File: config.mk
export PLATFORM = asap7
export DESIGN_NAME = nn_load_ctrl
export DESIGN_NICKNAME = d
export VERILOG_FILES = /design/src/rtl/nn_load_ctrl.sv
export SDC_FILE = /design/constraint.sdc
export NUM_CORES = 1
export LEC_CHECK = 0
export ABC_AREA = 1
export BUFFER_PORTS_ARGS = -buffer_cell BUFx2_ASAP7_75t_R
export CAP_MARGIN = 20
export CORE_MARGIN = 1.5
export CORE_UTILIZATION = 30
export CORNER = TC
export DETAILED_ROUTE_END_ITERATION = 6
export SYNTH_ARGS = -nofsm -noshare
export SYNTH_HDL_FRONTEND = slang
export SYNTH_SLANG_ARGS = --single-unit
File: constraint.sdc
# times in ps, capacitances in fF
create_clock -name clk -period 740 [get_ports clk]
set_clock_uncertainty 15 [all_clocks]
set_input_delay 148 -clock clk [delete_from_list [all_inputs] [get_ports clk]]
set_output_delay 148 -clock clk [all_outputs]
set_load 5 [all_outputs]
File: src/rtl/nn_load_ctrl.sv
// Serial loader: streams binary weights (4 layers) then an input vector into memories, then hands
// off to the compute stage. Define NN_LOAD_PARITY_EN to add a checked parity beat per segment.
module nn_load_ctrl #(
  parameter int unsigned W_ADDR_LEN = 20,
  parameter int unsigned X_ADDR_LEN = 10,
  parameter int unsigned W_DEPTH    = 8,
  parameter int unsigned X_DEPTH    = 8
) (
  input  logic                  clk,
  input  logic                  rst,
  input  logic                  load_go,
  input  logic                  in_valid,
  input  logic                  in_data,
  output logic                  in_ready,
  output logic [W_ADDR_LEN-1:0] w_addr,
  output logic                  w_data,
  output logic [1:0]            w_sel,
  output logic [1:0]            w_rw,
  output logic [X_ADDR_LEN-1:0] x_addr,
  output logic                  x_data,
  output logic [1:0]            x_sel,
  output logic [1:0]            x_rw,
  output logic                  start_compute,
  input  logic                  compute_done,
  output logic                  busy,
  output logic                  load_done,
  output logic                  err
);

`ifdef NN_LOAD_PARITY_EN
  localparam bit ParityEn = 1'b1;
`else
  localparam bit ParityEn = 1'b0;
`endif

  localparam logic [W_ADDR_LEN-1:0] WLast = W_ADDR_LEN'(W_DEPTH - 1);
  localparam logic [X_ADDR_LEN-1:0] XLast = X_ADDR_LEN'(X_DEPTH - 1);

  typedef enum logic [2:0] {
    StIdle,
    StLoadW,
    StLoadX,
    StStart,
    StWaitDone
  } state_e;

  state_e                  state;
  logic [W_ADDR_LEN-1:0]   w_cnt;
  logic [X_ADDR_LEN-1:0]   x_cnt;
  logic [1:0]              layer;
  logic                    par_phase;
  logic                    par_acc;
  logic                    err_q;
  logic                    accept;

  assign in_ready = (state == StLoadW) || (state == StLoadX);
  assign busy     = (state != StIdle);
  assign accept   = in_valid && in_ready;
  assign x_sel    = 2'b00;
  assign err      = ParityEn ? err_q : 1'b0;

  always_ff @(posedge clk or negedge rst) begin
    if (!rst) begin
      state         <= StIdle;
      w_cnt         <= '0;
      x_cnt         <= '0;
      layer         <= 2'd0;
      par_phase     <= 1'b0;
      par_acc       <= 1'b0;
      err_q         <= 1'b0;
      w_addr        <= '0;
      w_data        <= 1'b0;
      w_sel         <= 2'd0;
      w_rw          <= 2'b00;
      x_addr        <= '0;
      x_data        <= 1'b0;
      x_rw          <= 2'b00;
      start_compute <= 1'b0;
      load_done     <= 1'b0;
    end else begin
      // Command and pulse outputs default low; each is raised for exactly one cycle below.
      w_rw          <= 2'b00;
      x_rw          <= 2'b00;
      start_compute <= 1'b0;
      load_done     <= 1'b0;

      unique case (state)
        StIdle: begin
          if (load_go) begin
            state     <= StLoadW;
            w_cnt     <= '0;
            x_cnt     <= '0;
            layer     <= 2'd0;
            par_phase <= 1'b0;
            par_acc   <= 1'b0;
            err_q     <= 1'b0;
          end
        end

        StLoadW: begin
          if (accept) begin
            if (par_phase) begin
              par_phase <= 1'b0;
              par_acc   <= 1'b0;
              if (in_data != par_acc) begin
                err_q <= 1'b1;
                state <= StIdle;
              end else if (layer == 2'd3) begin
                state <= StLoadX;
              end else begin
                layer <= layer + 2'd1;
              end
            end else begin
              w_rw    <= 2'b01;
              w_addr  <= w_cnt;
              w_data  <= in_data;
              w_sel   <= layer;
              par_acc <= par_acc ^ in_data;
              if (w_cnt == WLast) begin
                w_cnt <= '0;
                if (ParityEn) begin
                  par_phase <= 1'b1;
                end else if (layer == 2'd3) begin
                  state <= StLoadX;
                end else begin
                  layer <= layer + 2'd1;
                end
              end else begin
                w_cnt <= w_cnt + 1'b1;
              end
            end
          end
        end

        StLoadX: begin
          if (accept) begin
            if (par_phase) begin
              par_phase <= 1'b0;
              par_acc   <= 1'b0;
              if (in_data != par_acc) begin
                err_q <= 1'b1;
                state <= StIdle;
              end else begin
                state <= StStart;
              end
            end else begin
              x_rw    <= 2'b01;
              x_addr  <= x_cnt;
              x_data  <= in_data;
              par_acc <= par_acc ^ in_data;
              if (x_cnt == XLast) begin
                x_cnt <= '0;
                if (ParityEn) begin
                  par_phase <= 1'b1;
                end else begin
                  state <= StStart;
                end
              end else begin
                x_cnt <= x_cnt + 1'b1;
              end
            end
          end
        end

        StStart: begin
          start_compute <= 1'b1;
          state         <= StWaitDone;
        end

        StWaitDone: begin
          if (compute_done) begin
            load_done <= 1'b1;
            state     <= StIdle;
          end
        end

        default: state <= StIdle;
      endcase
    end
  end

endmodule

Word-level counts from Yosys, hierarchy flattened. Cells that the tools add are included.

Register bits after elaboration: 77. Bits in latches: 0. Memory bits (writable): 0. ROM bits: 0. Input bits: 6. Output and inout bits: 45. Logic and storage cells: 95. Memories: 0.

Add/sub/neg operators: 3. Multiply operators: 0. Div/mod/pow operators: 0. Magnitude comparators: 0. Equality and inequality tests: 18. Shift operators: 0. Mux-type cells: 42. Bitwise operators: 2. Reductions and logical operators: 15.

Operator list (number): 20-bit 2-to-1 mux (4); 10-bit 2-to-1 mux (4); 20-bit case mux with 2 select lines (1); 3-bit 2-to-1 mux (10); 20-bit by 1-bit adder with 20-bit output, second input constant (1); 20-bit by 3-bit == test with 1-bit output, second input constant (1); 10-bit case mux with 2 select lines (1); 3-bit case mux with 5 select lines (1); 2-bit 2-to-1 mux (7); 2-bit inequality test, second input constant (6); 1-bit 2-to-1 mux (11); 10-bit by 1-bit adder with 10-bit output, second input constant (1); 10-bit by 3-bit == test with 1-bit output, second input constant (1); 3-bit AND reduction (3); 4-bit AND reduction (2); 3-bit by 2-bit == test with 1-bit output, second input constant (2); 3-bit by 2-bit inequality test with 1-bit output, second input constant (2); 6-bit AND reduction (1); 2-bit nonzero test (3); 5-bit AND reduction (1); 1-bit case mux with 2 select lines (2); 2-bit case mux with 2 select lines (1); 3-bit by 1-bit == test with 1-bit output, second input constant (1); 3-bit == test, second input constant (1); other kinds (12) (12).

Depth between registers and ports, before layout. Gate-level depths: netlist of run 1.

Depth in word-level cells: 6. Gate-level depth with buffers: 10. Mapped depth without buffers: 9.

Worst setup path after synthesis of run 1. No wires, ideal clock.

Path kind: reg-to-output. Start: register state[1]. End: output port in_ready. Data arrival time: 185.9 ps. Data required time: 577.0 ps. Path slack: 391.1 ps. Cell stages (with the launch flop): 5. Buffers on the path: 0. Cell sequence: DFFASRHQNx1 -> NAND2x1 -> NOR2x2 -> INVx1 -> NAND2x1.

Word-level cells in the longest chain between the ends: 2. Elaborated cells between the ends (all ways): 3. Those cells by class: 2 x eq/ne; 1 x reduce/logical.

RTL lines: start, declared (line 47) `state_e state;`; start signal, assigned (line 64) `state <= StIdle;`; start signal, assigned (line 90) `state <= StLoadW;`; start signal, assigned (line 107) `state <= StIdle;`; 3-bit by 1-bit == test with 1-bit output / 3-bit by 2-bit == test with 1-bit output (equally long branches) (line 56) `assign in_ready = (state == StLoadW) || (state == StLoadX);`; 1-bit logical OR * (line 56); end, declared (line 14) `output logic in_ready,`.

Every way passes the cells marked *; elsewhere a longest branch is shown, timed or not.

Worst setup path after layout of run 1.
Start: register state[0]. End: output port in_ready.

Same word-level chain as after synthesis.

==> results.txt, run 1 <==
cts bufs inserted = 9
Yosys reg bits = 73
Core ar. = 192 um^2
net switching power = 218 uW
Leakage = 45.3 nW
setup repair bufs after CTS = 0
CP startpoint kind = register
Rel. slew slack = 25.3%
Max FO, Critical Path = 6
Slew Viols, Final = 0
Netlist Area Pre-Place = 58.4 um^2
synth warn = 1
multi-input logic area = 25.5 um^2
final net count = 555
Period minus WS final = 474 ps
CP max stage cell = DFFASRHQNx1
die height = 16.9 um
CP Data Required Time = 577 ps
Reg clk slew, reported paths = 24 ps
crit end category = output port
DR pass1 iterations = 4
WL/cell = 1.73 um
Async S/R FF share, synth = 100%
worst-case clock buffer depth = 2
ys flop type = DFFASRHQNx1
Int Pwr = 245 uW
first-pass GRT wire length = 1.82 mm
I/O Pins = 51
Combinational Power Share = 48.6%
final wirelength = 1.13 mm
RSZ-0062 raised after global routing = false
CP arrival = 311 ps
port buffer count = 45
drc violations = 0
Setup CP Type = register to output port
worst skew pair latency = 65 ps
GRT Util Overall = 4.98%
grt total ovfl = 0
Final TNS setup = 0 ps
vias in the first global route = 3696
DRT iter0 DRCs = 61
Critical Path Max Stage Delay = 97 ps
synth top area cells = DFFASRHQNx1 47%, NOR2x1 10%, NAND2x1 7.0%, AO21x1 6.4%, INVx1 5.9%
Syn-to-layout area delta = 17.3%
global-route M4 utilization = 2.19%
FMAX = 2.11 GHz
FP Rows = 51
Die Width = 16.9 um
global routing usage on M3 = 10.4%
pwr/cell area = 6760 nW/um^2
status = finished, final reports clean
H-tree levels = 3
grt M2 use = 10.5%
Pwr Total = 463 uW
Clk pwr share = 17.8%
GRT Max-Usage Layer = M2
Hold Vio Cnt, Final = 0
routability cong. = 0.540
Synth Area per Inst = 0.135 um^2
final setup violation count = 0
worst-margin pin slew = 239 ps
sequential cell area = 27.7 um^2
DPL Wire Length = 849 um
proportion of layout cells with a drive suffix above 1 = 16.6%
die area = 287 um^2
largest net degree at the start of global routing = 74
Netlist cell types = 28
Synth area leader = DFFASRHQNx1
Initial Utilization = 30.4%
Root Driver = BUFx4
area share of the largest cell type after synthesis = 47.4%
via count = 3793
post-CTS resize count = 0
CTS tree = done
Max rail drop VDD = 1.54 mV
cell count after synthesis = 434
register area share after synthesis = 47.4%
vias per inst = 5.78
max-cap check violation count = 0
crit path cell chain = NAND2x2, NOR2x1, INVx1, NAND2x1, BUFx2
# fillers = 945
Final ANT Viol Nets = 0
sw frac = 47.1%
type of the worst min-delay path = register to register
Clock Sinks = 73
Seq pwr share = 33.7%
final period utilization = 64.0%
Hold-fix buffers, CTS = 0
# diodes = 0
==> power by group through the flow <==
stage	clock network, mW	registers (mW)	logic [mW]
floorplan	0	0.154	0.185
global placement	0	0.159	0.225
detailed placement	0	0.159	0.227
CTS	0.0841	0.156	0.228
global route	0.0878	0.158	0.237
finish	0.0823	0.156	0.225
==> area by class of cell <==
class	instances	area share, %
multi-input cells	258	37.2
inverters	82	5.32
repair buffers	47	5.05
clock inverters	3	0.362
flip-flops and latches	73	40.4
well taps	102	4.35
tie cells	78	4.98
clock buffers	13	2.30
==> registers in the layout, summed over array words and instances (netlist names), 2 cells and up <==
name    cells
w_addr     20
x_addr     10
w_cnt      20
state       3
x_cnt      10
w_sel       2
layer       2
==> logic make-up (layout without fill, tap and decap cells) <==
group	Yosys count	in the layout	synth area share (%)
compound gates	92	92	16.6
other cells	2	78	0.150
flops	73	73	47.4
simple gates	166	166	27.0
buf+inv	101	145	8.82
==> critical path: cells and delay by family (launching register included) <==
kind                   cells  cell delay (ps)
buffers and inverters      2               53
and+or+nand+nor            3               94
DFF                        1               97
==> synthesized netlist by cell type, types with 2 or more instances <==
cell / count
AND2x2: 8
AND3x1: 18
AND4x1: 4
AO21x1: 43
AOI21x1: 15
BUFx2: 17
DFFASRHQNx1: 73
INVx1: 79
INVx2: 2
NAND2x1: 47
NAND2x2: 6
NAND3x1: 2
NOR2x1: 68
NOR2x2: 2
NOR3x1: 8
OA21x2: 9
OAI21x1: 19
OAI22x1: 2
OR3x1: 3
==> final timing paths <==
check | from | to | slack [ps] | depth (start not counted)
min in group asynchronous | rst | w_addr[13]$_DFFE_PN0P_ | 115 | 2
max in group asynchronous | rst | x_addr[1]$_DFFE_PN0P_ | 533 | 2
setup reg to reg | state[1]$_DFFE_PN0P_ | w_cnt[10]$_DFFE_PN0P_ | 313 | 9
setup / recovery | state[0]$_DFFE_PN0P_ | in_ready | 266 | 5
hold reg to reg | w_addr[0]$_DFFE_PN0P_ | w_addr[0]$_DFFE_PN0P_ | 42 | 1
hold / removal | w_addr[0]$_DFFE_PN0P_ | w_addr[0]$_DFFE_PN0P_ | 42 | 1
==> cells in the final DEF, fill, tap and decap left out <==
cell type    synthesis  routed
NOR2x2               2       2
AO31x2               1       1
INVx2                2       2
NOR2x1              68      68
INVx1               79      79
AOI221x1             1       1
AO21x1              43      43
DFFASRHQNx1         73      73
OAI22x1              2       2
INVx4                0       2
OAI21x1             19      19
BUFx8                0       1
NAND2x1             47      47
NAND2x2              6       6
BUFx3                0       2
NAND3x1              2       2
INVx3                1       2
AOI22x1              1       1
OR3x1                3       3
AND2x2               8       8
AND4x1               4       4
AOI21x1             15      15
BUFx2               17      46
AND3x1              18      18
BUFx10               0       2
NOR3x1               8       8
TIEHIx1              1      73
BUFx4                0       9
TIELOx1              1       5
AOI211x1             1       1
OA21x2               9       9
==> routing by layer <==
layer | routed length (um) | share of wire [%] | vias to the layer above
M1 | - | - | 1492
M2 | 449 | 40 | 2123
M3 | 587 | 52 | 140
M4 | 71 | 6.3 | 38
M5 | 25 | 2.2 | 0
M6 | 0 | 0 | 0
M7 | 0 | 0 | -
==> metrics by stage <==
stage | utilization [%] | setup WS (ps) | instance area (um^2) | instances | hold WS [ps]
after CTS | 35.7 | 262 | 68.5 | 656 | 43.2
after detailed placement | 34.7 | 297 | 66.6 | 640 | 44.0
after global routing | 35.7 | 251 | 68.5 | 656 | 45.2
after floorplan | - | 391 | 61.7 | 510 | 41.2
after global placement | 34.7 | 305 | 66.6 | 640 | 43.0
final | 35.7 | 266 | 68.5 | 656 | 42.5
No activity file was read; power rests on OpenSTA's default activity.
==> inputs of run 2 (changes only) <==
- ABC_AREA: 1 -> 0
- clock period: 740 -> 405 ps (I/O delays scaled with it)
==> results.txt, run 2 <==
post-layout util = 35.7% (about the same)
Netlist cell types = 35 (+25%)
ys flop type = DFFASRHQNx1
drc violations = 0 (unchanged)
crit path cell chain = INVx1, OR4x1, INVx2, OA211x2, AO21x1, AND3x1
cell count after synthesis = 395 (-9.0%)
most common cell in the synthesized netlist = DFFASRHQNx1
proportion of layout cells with a drive suffix above 1 = 27.8% (+11 points)
Setup WS post-layout = 54.0 ps (-212 ps)
Leakage = 43.3 nW (-4.3%)
max-cap check violation count = 0 (unchanged)
worst hold slack = 18.1 ps (-24.4 ps)
most common library cells after synthesis = 73 x DFFASRHQNx1, 66 x INVx1, 36 x OA21x2
register area share after synthesis = 49.3% (+1.9 points)
post-CTS resize count = 0 (unchanged)
Clock Sinks = 73 (unchanged)
RSZ-0062 raised after global routing = false
H-tree levels = 3 (unchanged)
Post-Place Setup Slack = 54.5 ps (-243 ps)
I/O Pins = 51 (unchanged)
CP arrival = 382 ps (+71 ps)
Pwr Total = 965 uW (+110%)
area share of the largest cell type after synthesis = 49.3% (+1.9 points)
cts bufs inserted = 9 (unchanged)
Root Driver = BUFx4
FMAX = 2.85 GHz
Synth area leader = DFFASRHQNx1
Hold Vio Cnt, Final = 0 (unchanged)
Setup CP Type = register to register
largest net degree at the start of global routing = 42 (-43%)
DR pass1 iterations = 2 (-2)
final period utilization = 86.7%
Period minus WS final = 351 ps
reg2reg setup slack = 54 ps (-259 ps)
DRT iter0 DRCs = 95 (+56%)
worst-case clock buffer depth = 2 (unchanged)
synth top area cells = DFFASRHQNx1 49%, OA21x2 6.5%, INVx1 5.1%, NAND2x1 4.7%, AO21x1 4.5%
CTS tree = done
status = finished, final reports clean
Initial Utilization = 30.4% (about the same)
CP startpoint = state[0]$_DFFE_PN0P_
Core ar. = 184 um^2 (-3.9%)
Reg-to-Reg Start = state[0]$_DFFE_PN0P_
GRT Util Overall = 5.04% (+0.060 points)
synth warn = 1 (unchanged)
via count = 3839 (+1.2%)
type of the worst min-delay path = input port to register
Final TNS setup = 0 ps (unchanged)
hold path depth = 2 (+1)
final setup violation count = 0 (unchanged)
vias in the first global route = 3682 (-0.38%)
port buffer count = 45 (unchanged)
final net count = 512 (-7.7%)
Slew Viols, Final = 0 (unchanged)
worst skew pair latency = 64 ps (about the same)
Async S/R FF share, synth = 100% (unchanged)
Max FO, Critical Path = 15 (+9)
Reg clk slew, reported paths = 23 ps (-2 ps)
WP depth = 6 (+1)
most frequent cells in the layout = 73 x DFFASRHQNx1, 73 x TIEHIx1, 66 x INVx1, 45 x BUFx2, 36 x OA21x2
post-route cell area = 65.8 um^2 (-3.9%)
grt total ovfl = 0 (unchanged)
Placed Area = 63.9 um^2 (-4.1%)
R2R cell count = 6 (-3)
crit end category = register
dpl cells = 595 (-7.0%)
die height = 16.7 um (-1.6%)
Synth Area per Inst = 0.142 um^2 (+5.7%)
Hold-fix buffers, CTS = 0 (unchanged)
CP Data Required Time = 436 ps (-141 ps)
FP Rows = 50 (-2.0%)
# diodes = 0 (unchanged)
die area = 278 um^2 (-3.1%)
vias per inst = 6.28 (+8.7%)
Max rail drop VDD = 2.82 mV (+83%)
Critical Path End = x_cnt[4]$_DFFE_PN0P_
biggest regs = w_addr: 20 flops, w_cnt: 20 flops
Critical Path Max Stage Delay = 79 ps (-18 ps)
Die Width = 16.7 um (-1.6%)
Rel. slew slack = 53.9% (+29 points)
Netlist Area Pre-Place = 56.1 um^2 (-3.8%)
setup repair bufs after CTS = 0 (unchanged)
Crit path buffers/inverters = 2 (unchanged)
final wirelength = 1.13 mm (-0.44%)
Final ANT Viol Nets = 0 (unchanged)
cell family with most CP delay = simple AND/OR/NAND/NOR gates
worst-margin pin slew = 148 ps (-91.4 ps)
first-pass GRT wire length = 1.83 mm (+0.66%)
Non-Filler Instances = 611 (-6.9%)
routability cong. = 0.549 (+1.8%)
CP startpoint kind = register
# fillers = 896 (-5.2%)
pwr/cell area = 14700 nW/um^2 (+120%)
Yosys reg bits = 73 (unchanged)
worst reg2reg endpoint = x_cnt[4]$_DFFE_PN0P_
Syn-to-layout area delta = 17.1%
CP max stage cell = DFFASRHQNx1
WL/cell = 1.85 um (+6.9%)
DPL Wire Length = 841 um (-1.0%)
[run 2: cell types whose count changed after synthesis, moves of 8 or more]
| cell | before | now |
|---|---|---|
| INVx1 | 79 | 66 |
| NOR2x1 | 68 | 4 |
| OA21x2 | 9 | 36 |
| OR4x1 | 0 | 10 |
| AO21x1 | 43 | 29 |
| OR5x1 | 0 | 8 |
| OR3x1 | 3 | 13 |
| OAI21x1 | 19 | 8 |
| NAND2x1 | 47 | 30 |
| BUFx3 | 0 | 9 |
[run 2: area by class of cell]
| class | instances | area [um^2] | area share [%] |
|---|---|---|---|
| Sequential cell | 73 | 27.7 | 42.1 |
| Multi-Input combinational cell | 223 | 22.8 | 34.7 |
| Timing Repair Buffer | 53 | 4.04 | 6.14 |
| Tie cell | 78 | 3.41 | 5.19 |
| Inverter | 68 | 3.00 | 4.57 |
| Tap cell | 100 | 2.92 | 4.43 |
| Clock buffer | 13 | 1.62 | 2.46 |
| Clock inverter | 3 | 0.262 | 0.399 |
[run 2: cell families after synthesis]
| family | after synthesis | synth area share [%] |
|---|---|---|
| flip-flops | 73 | 49.3 |
| AO/OA/AOI/OAI | 99 | 19.1 |
| buffers and inverters | 97 | 9.87 |
| other | 2 | 0.156 |
| XOR/XNOR | 6 | 1.74 |
| AND/OR/NAND/NOR | 118 | 19.8 |
[run 2: how the worst min path moves through the flow]
stage,start,to,slack (ps)
after floorplan,x_addr[8]$_DFFE_PN0P_,x_addr[8]$_DFFE_PN0P_,41
after global placement,x_addr[8]$_DFFE_PN0P_,x_addr[8]$_DFFE_PN0P_,44
after detailed placement,x_addr[0]$_DFFE_PN0P_,x_addr[0]$_DFFE_PN0P_,44
after CTS,compute_done,load_done$_DFF_PN0_,16
after global routing,compute_done,load_done$_DFF_PN0_,14
final,compute_done,load_done$_DFF_PN0_,18
[run 2: power by group]
group | total, mW | internal, mW | switching (mW)
clock | 0.152 | 0.0761 | 0.0760
sequential | 0.317 | 0.275 | 0.0419
combinational | 0.496 | 0.201 | 0.295
[run 2: layer usage]
metal	track usage, %	vias to the layer above	routed length, um
M3	10.7	162	591
M1	-	1453	-
M5	1.28	0	29
M4	2.04	36	80
M6	0	0	0
M2	10.5	2188	427
M7	0	-	0
==> inputs of run 3 (changes only) <==
- REMOVE_ABC_BUFFERS: default -> 1
==> results.txt, run 3 (synthesis gave the netlist of run 2 again) <==
CP Data Required Time = 435 ps (about the same)
Non-Filler Instances = 613 (+0.33%)
# diodes = 0 (unchanged)
Slew Viols, Final = 0 (unchanged)
largest net degree at the start of global routing = 33 (-21%)
Pwr Total = 972 uW (+0.74%)
final wirelength = 1.14 mm (+0.89%)
post-route cell area = 66.0 um^2 (+0.33%)
post-CTS resize count = 0 (unchanged)
worst-margin pin slew = 143 ps (-4.83 ps)
Leakage = 43.8 nW (+1.0%)
cell family with most CP delay = buffers and inverters
Core ar. = 184 um^2 (unchanged)
Setup CP Type = register to register
die height = 16.7 um (unchanged)
I/O Pins = 51 (unchanged)
proportion of layout cells with a drive suffix above 1 = 28.1% (+0.28 points)
Syn-to-layout area delta = 17.5%
worst skew pair latency = 64 ps (about the same)
worst hold slack = 20.2 ps (+2.09 ps)
RSZ-0062 raised after global routing = false
Hold Vio Cnt, Final = 0 (unchanged)
die area = 278 um^2 (unchanged)
crit end category = register
GRT Max-Usage Layer = M2
CP startpoint kind = register
routability cong. = 0.538 (-2.1%)
crit path cell chain = INVx1, OR4x1, INVx2, BUFx3, AND2x2, AO21x1
max-cap check violation count = 0 (unchanged)
grt M2 use = 11.9% (+1.5 points)
DRT iter0 DRCs = 93 (-2.1%)
post-layout util = 35.8% (+0.12 points)
CTS tree = done
WL/cell = 1.86 um (+0.56%)
FMAX = 2.86 GHz (+0.31%)
global routing usage on M3 = 9.65% (-1.0 points)
Rel. slew slack = 55.4% (+1.5 points)
GRT Util Overall = 5.08% (+0.034 points)
setup repair bufs after CTS = 0 (unchanged)
CP arrival = 380 ps (-2 ps)
pwr/cell area = 14700 nW/um^2 (+0.41%)
first-pass GRT wire length = 1.87 mm (+1.9%)
Final TNS setup = 0 ps (unchanged)
worst-case clock buffer depth = 2 (unchanged)
status = finished, final reports clean
FP Rows = 50 (unchanged)
Crit path buffers/inverters = 3 (+1)
drc violations = 0 (unchanged)
Period minus WS final = 350 ps (-1.10 ps)
CP max stage cell = DFFASRHQNx1
Initial Utilization = 30.4% (unchanged)
port buffer count = 45 (unchanged)
DR pass1 iterations = 4 (+2)
Root Driver = BUFx4
Clock Sinks = 73 (unchanged)
DPL Wire Length = 844 um (+0.40%)
Die Width = 16.7 um (unchanged)
grt total ovfl = 0 (unchanged)
vias per inst = 6.32 (+0.56%)
Reg clk slew, reported paths = 23 ps (about the same)
most frequent cells in the layout = 73 x DFFASRHQNx1, 73 x TIEHIx1, 66 x INVx1, 45 x BUFx2, 36 x OA21x2
Max FO, Critical Path = 16 (+1)
biggest regs = w_addr: 20 flops, w_cnt: 20 flops
type of the worst min-delay path = input port to register
Critical Path Max Stage Delay = 81 ps (+2 ps)
Post-Place Setup Slack = 58.6 ps (+4.09 ps)
final period utilization = 86.4% (-0.27 points)
cts bufs inserted = 9 (unchanged)
Max rail drop VDD = 2.40 mV (-15%)
vias in the first global route = 3639 (-1.2%)
Hold-fix buffers, CTS = 0 (unchanged)
H-tree levels = 3 (unchanged)
Placed Area = 64.1 um^2 (+0.27%)
Final ANT Viol Nets = 0 (unchanged)
final net count = 514 (+0.39%)
Setup WS post-layout = 55.1 ps (+1.10 ps)
global-route M4 utilization = 1.53% (-0.51 points)
final setup violation count = 0 (unchanged)
dpl cells = 597 (+0.34%)
via count = 3873 (+0.89%)
==> run 3: cell count changes in the layout (fill, tap and decap cells not counted), sizes merged <==
cell  delta
BUF      +2
==> run 3: area by class of cell <==
type                    instances  area, um^2
flip-flops and latches         73        27.7
inverters                      68        3.00
repair buffers                 55        4.21
fillers                       919         118
well taps                     100        2.92
clock buffers                  13        1.71
multi-input cells             223        22.8
tie cells                      78        3.41
clock inverters                 3       0.219
==> run 3: path summary, 6_finish.rpt <==
| kind | start | end | slack (ps) | cells past startpoint |
|---|---|---|---|---|
| min in group asynchronous | rst | w_rw[0]$_DFF_PN0_ | 22 | 1 |
| max | state[0]$_DFFE_PN0P_ | x_data$_DFFE_PN0P_ | 55 | 6 |
| max in group asynchronous | rst | w_addr[17]$_DFFE_PN0P_ | 256 | 2 |
| min reg2reg | x_addr[0]$_DFFE_PN0P_ | x_addr[0]$_DFFE_PN0P_ | 43 | 1 |
| max reg2reg | state[0]$_DFFE_PN0P_ | x_data$_DFFE_PN0P_ | 55 | 6 |
| min | compute_done | load_done$_DFF_PN0_ | 20 | 2 |
==> run 3: worst register-to-register path: cells and delay by family (launching register included) <==
kind	cells	stage delay, ps
buffers and inverters	3	118
AND/OR/NAND/NOR	2	103
flip-flops	1	81
AO/OA/AOI/OAI	1	15
==> run 3: report_power, final <==
group / internal (mW) / switching, mW
combinational: 0.201 / 0.297
clock: 0.0819 / 0.0754
sequential: 0.275 / 0.0414
==> run 3: per-layer routing <==
| layer | vias up | routed length, um |
|---|---|---|
| M1 | 1459 | - |
| M2 | 2188 | 476 |
| M3 | 184 | 536 |
| M5 | 0 | 35 |
| M7 | - | 0 |
| M6 | 0 | 0 |
| M4 | 42 | 89 |
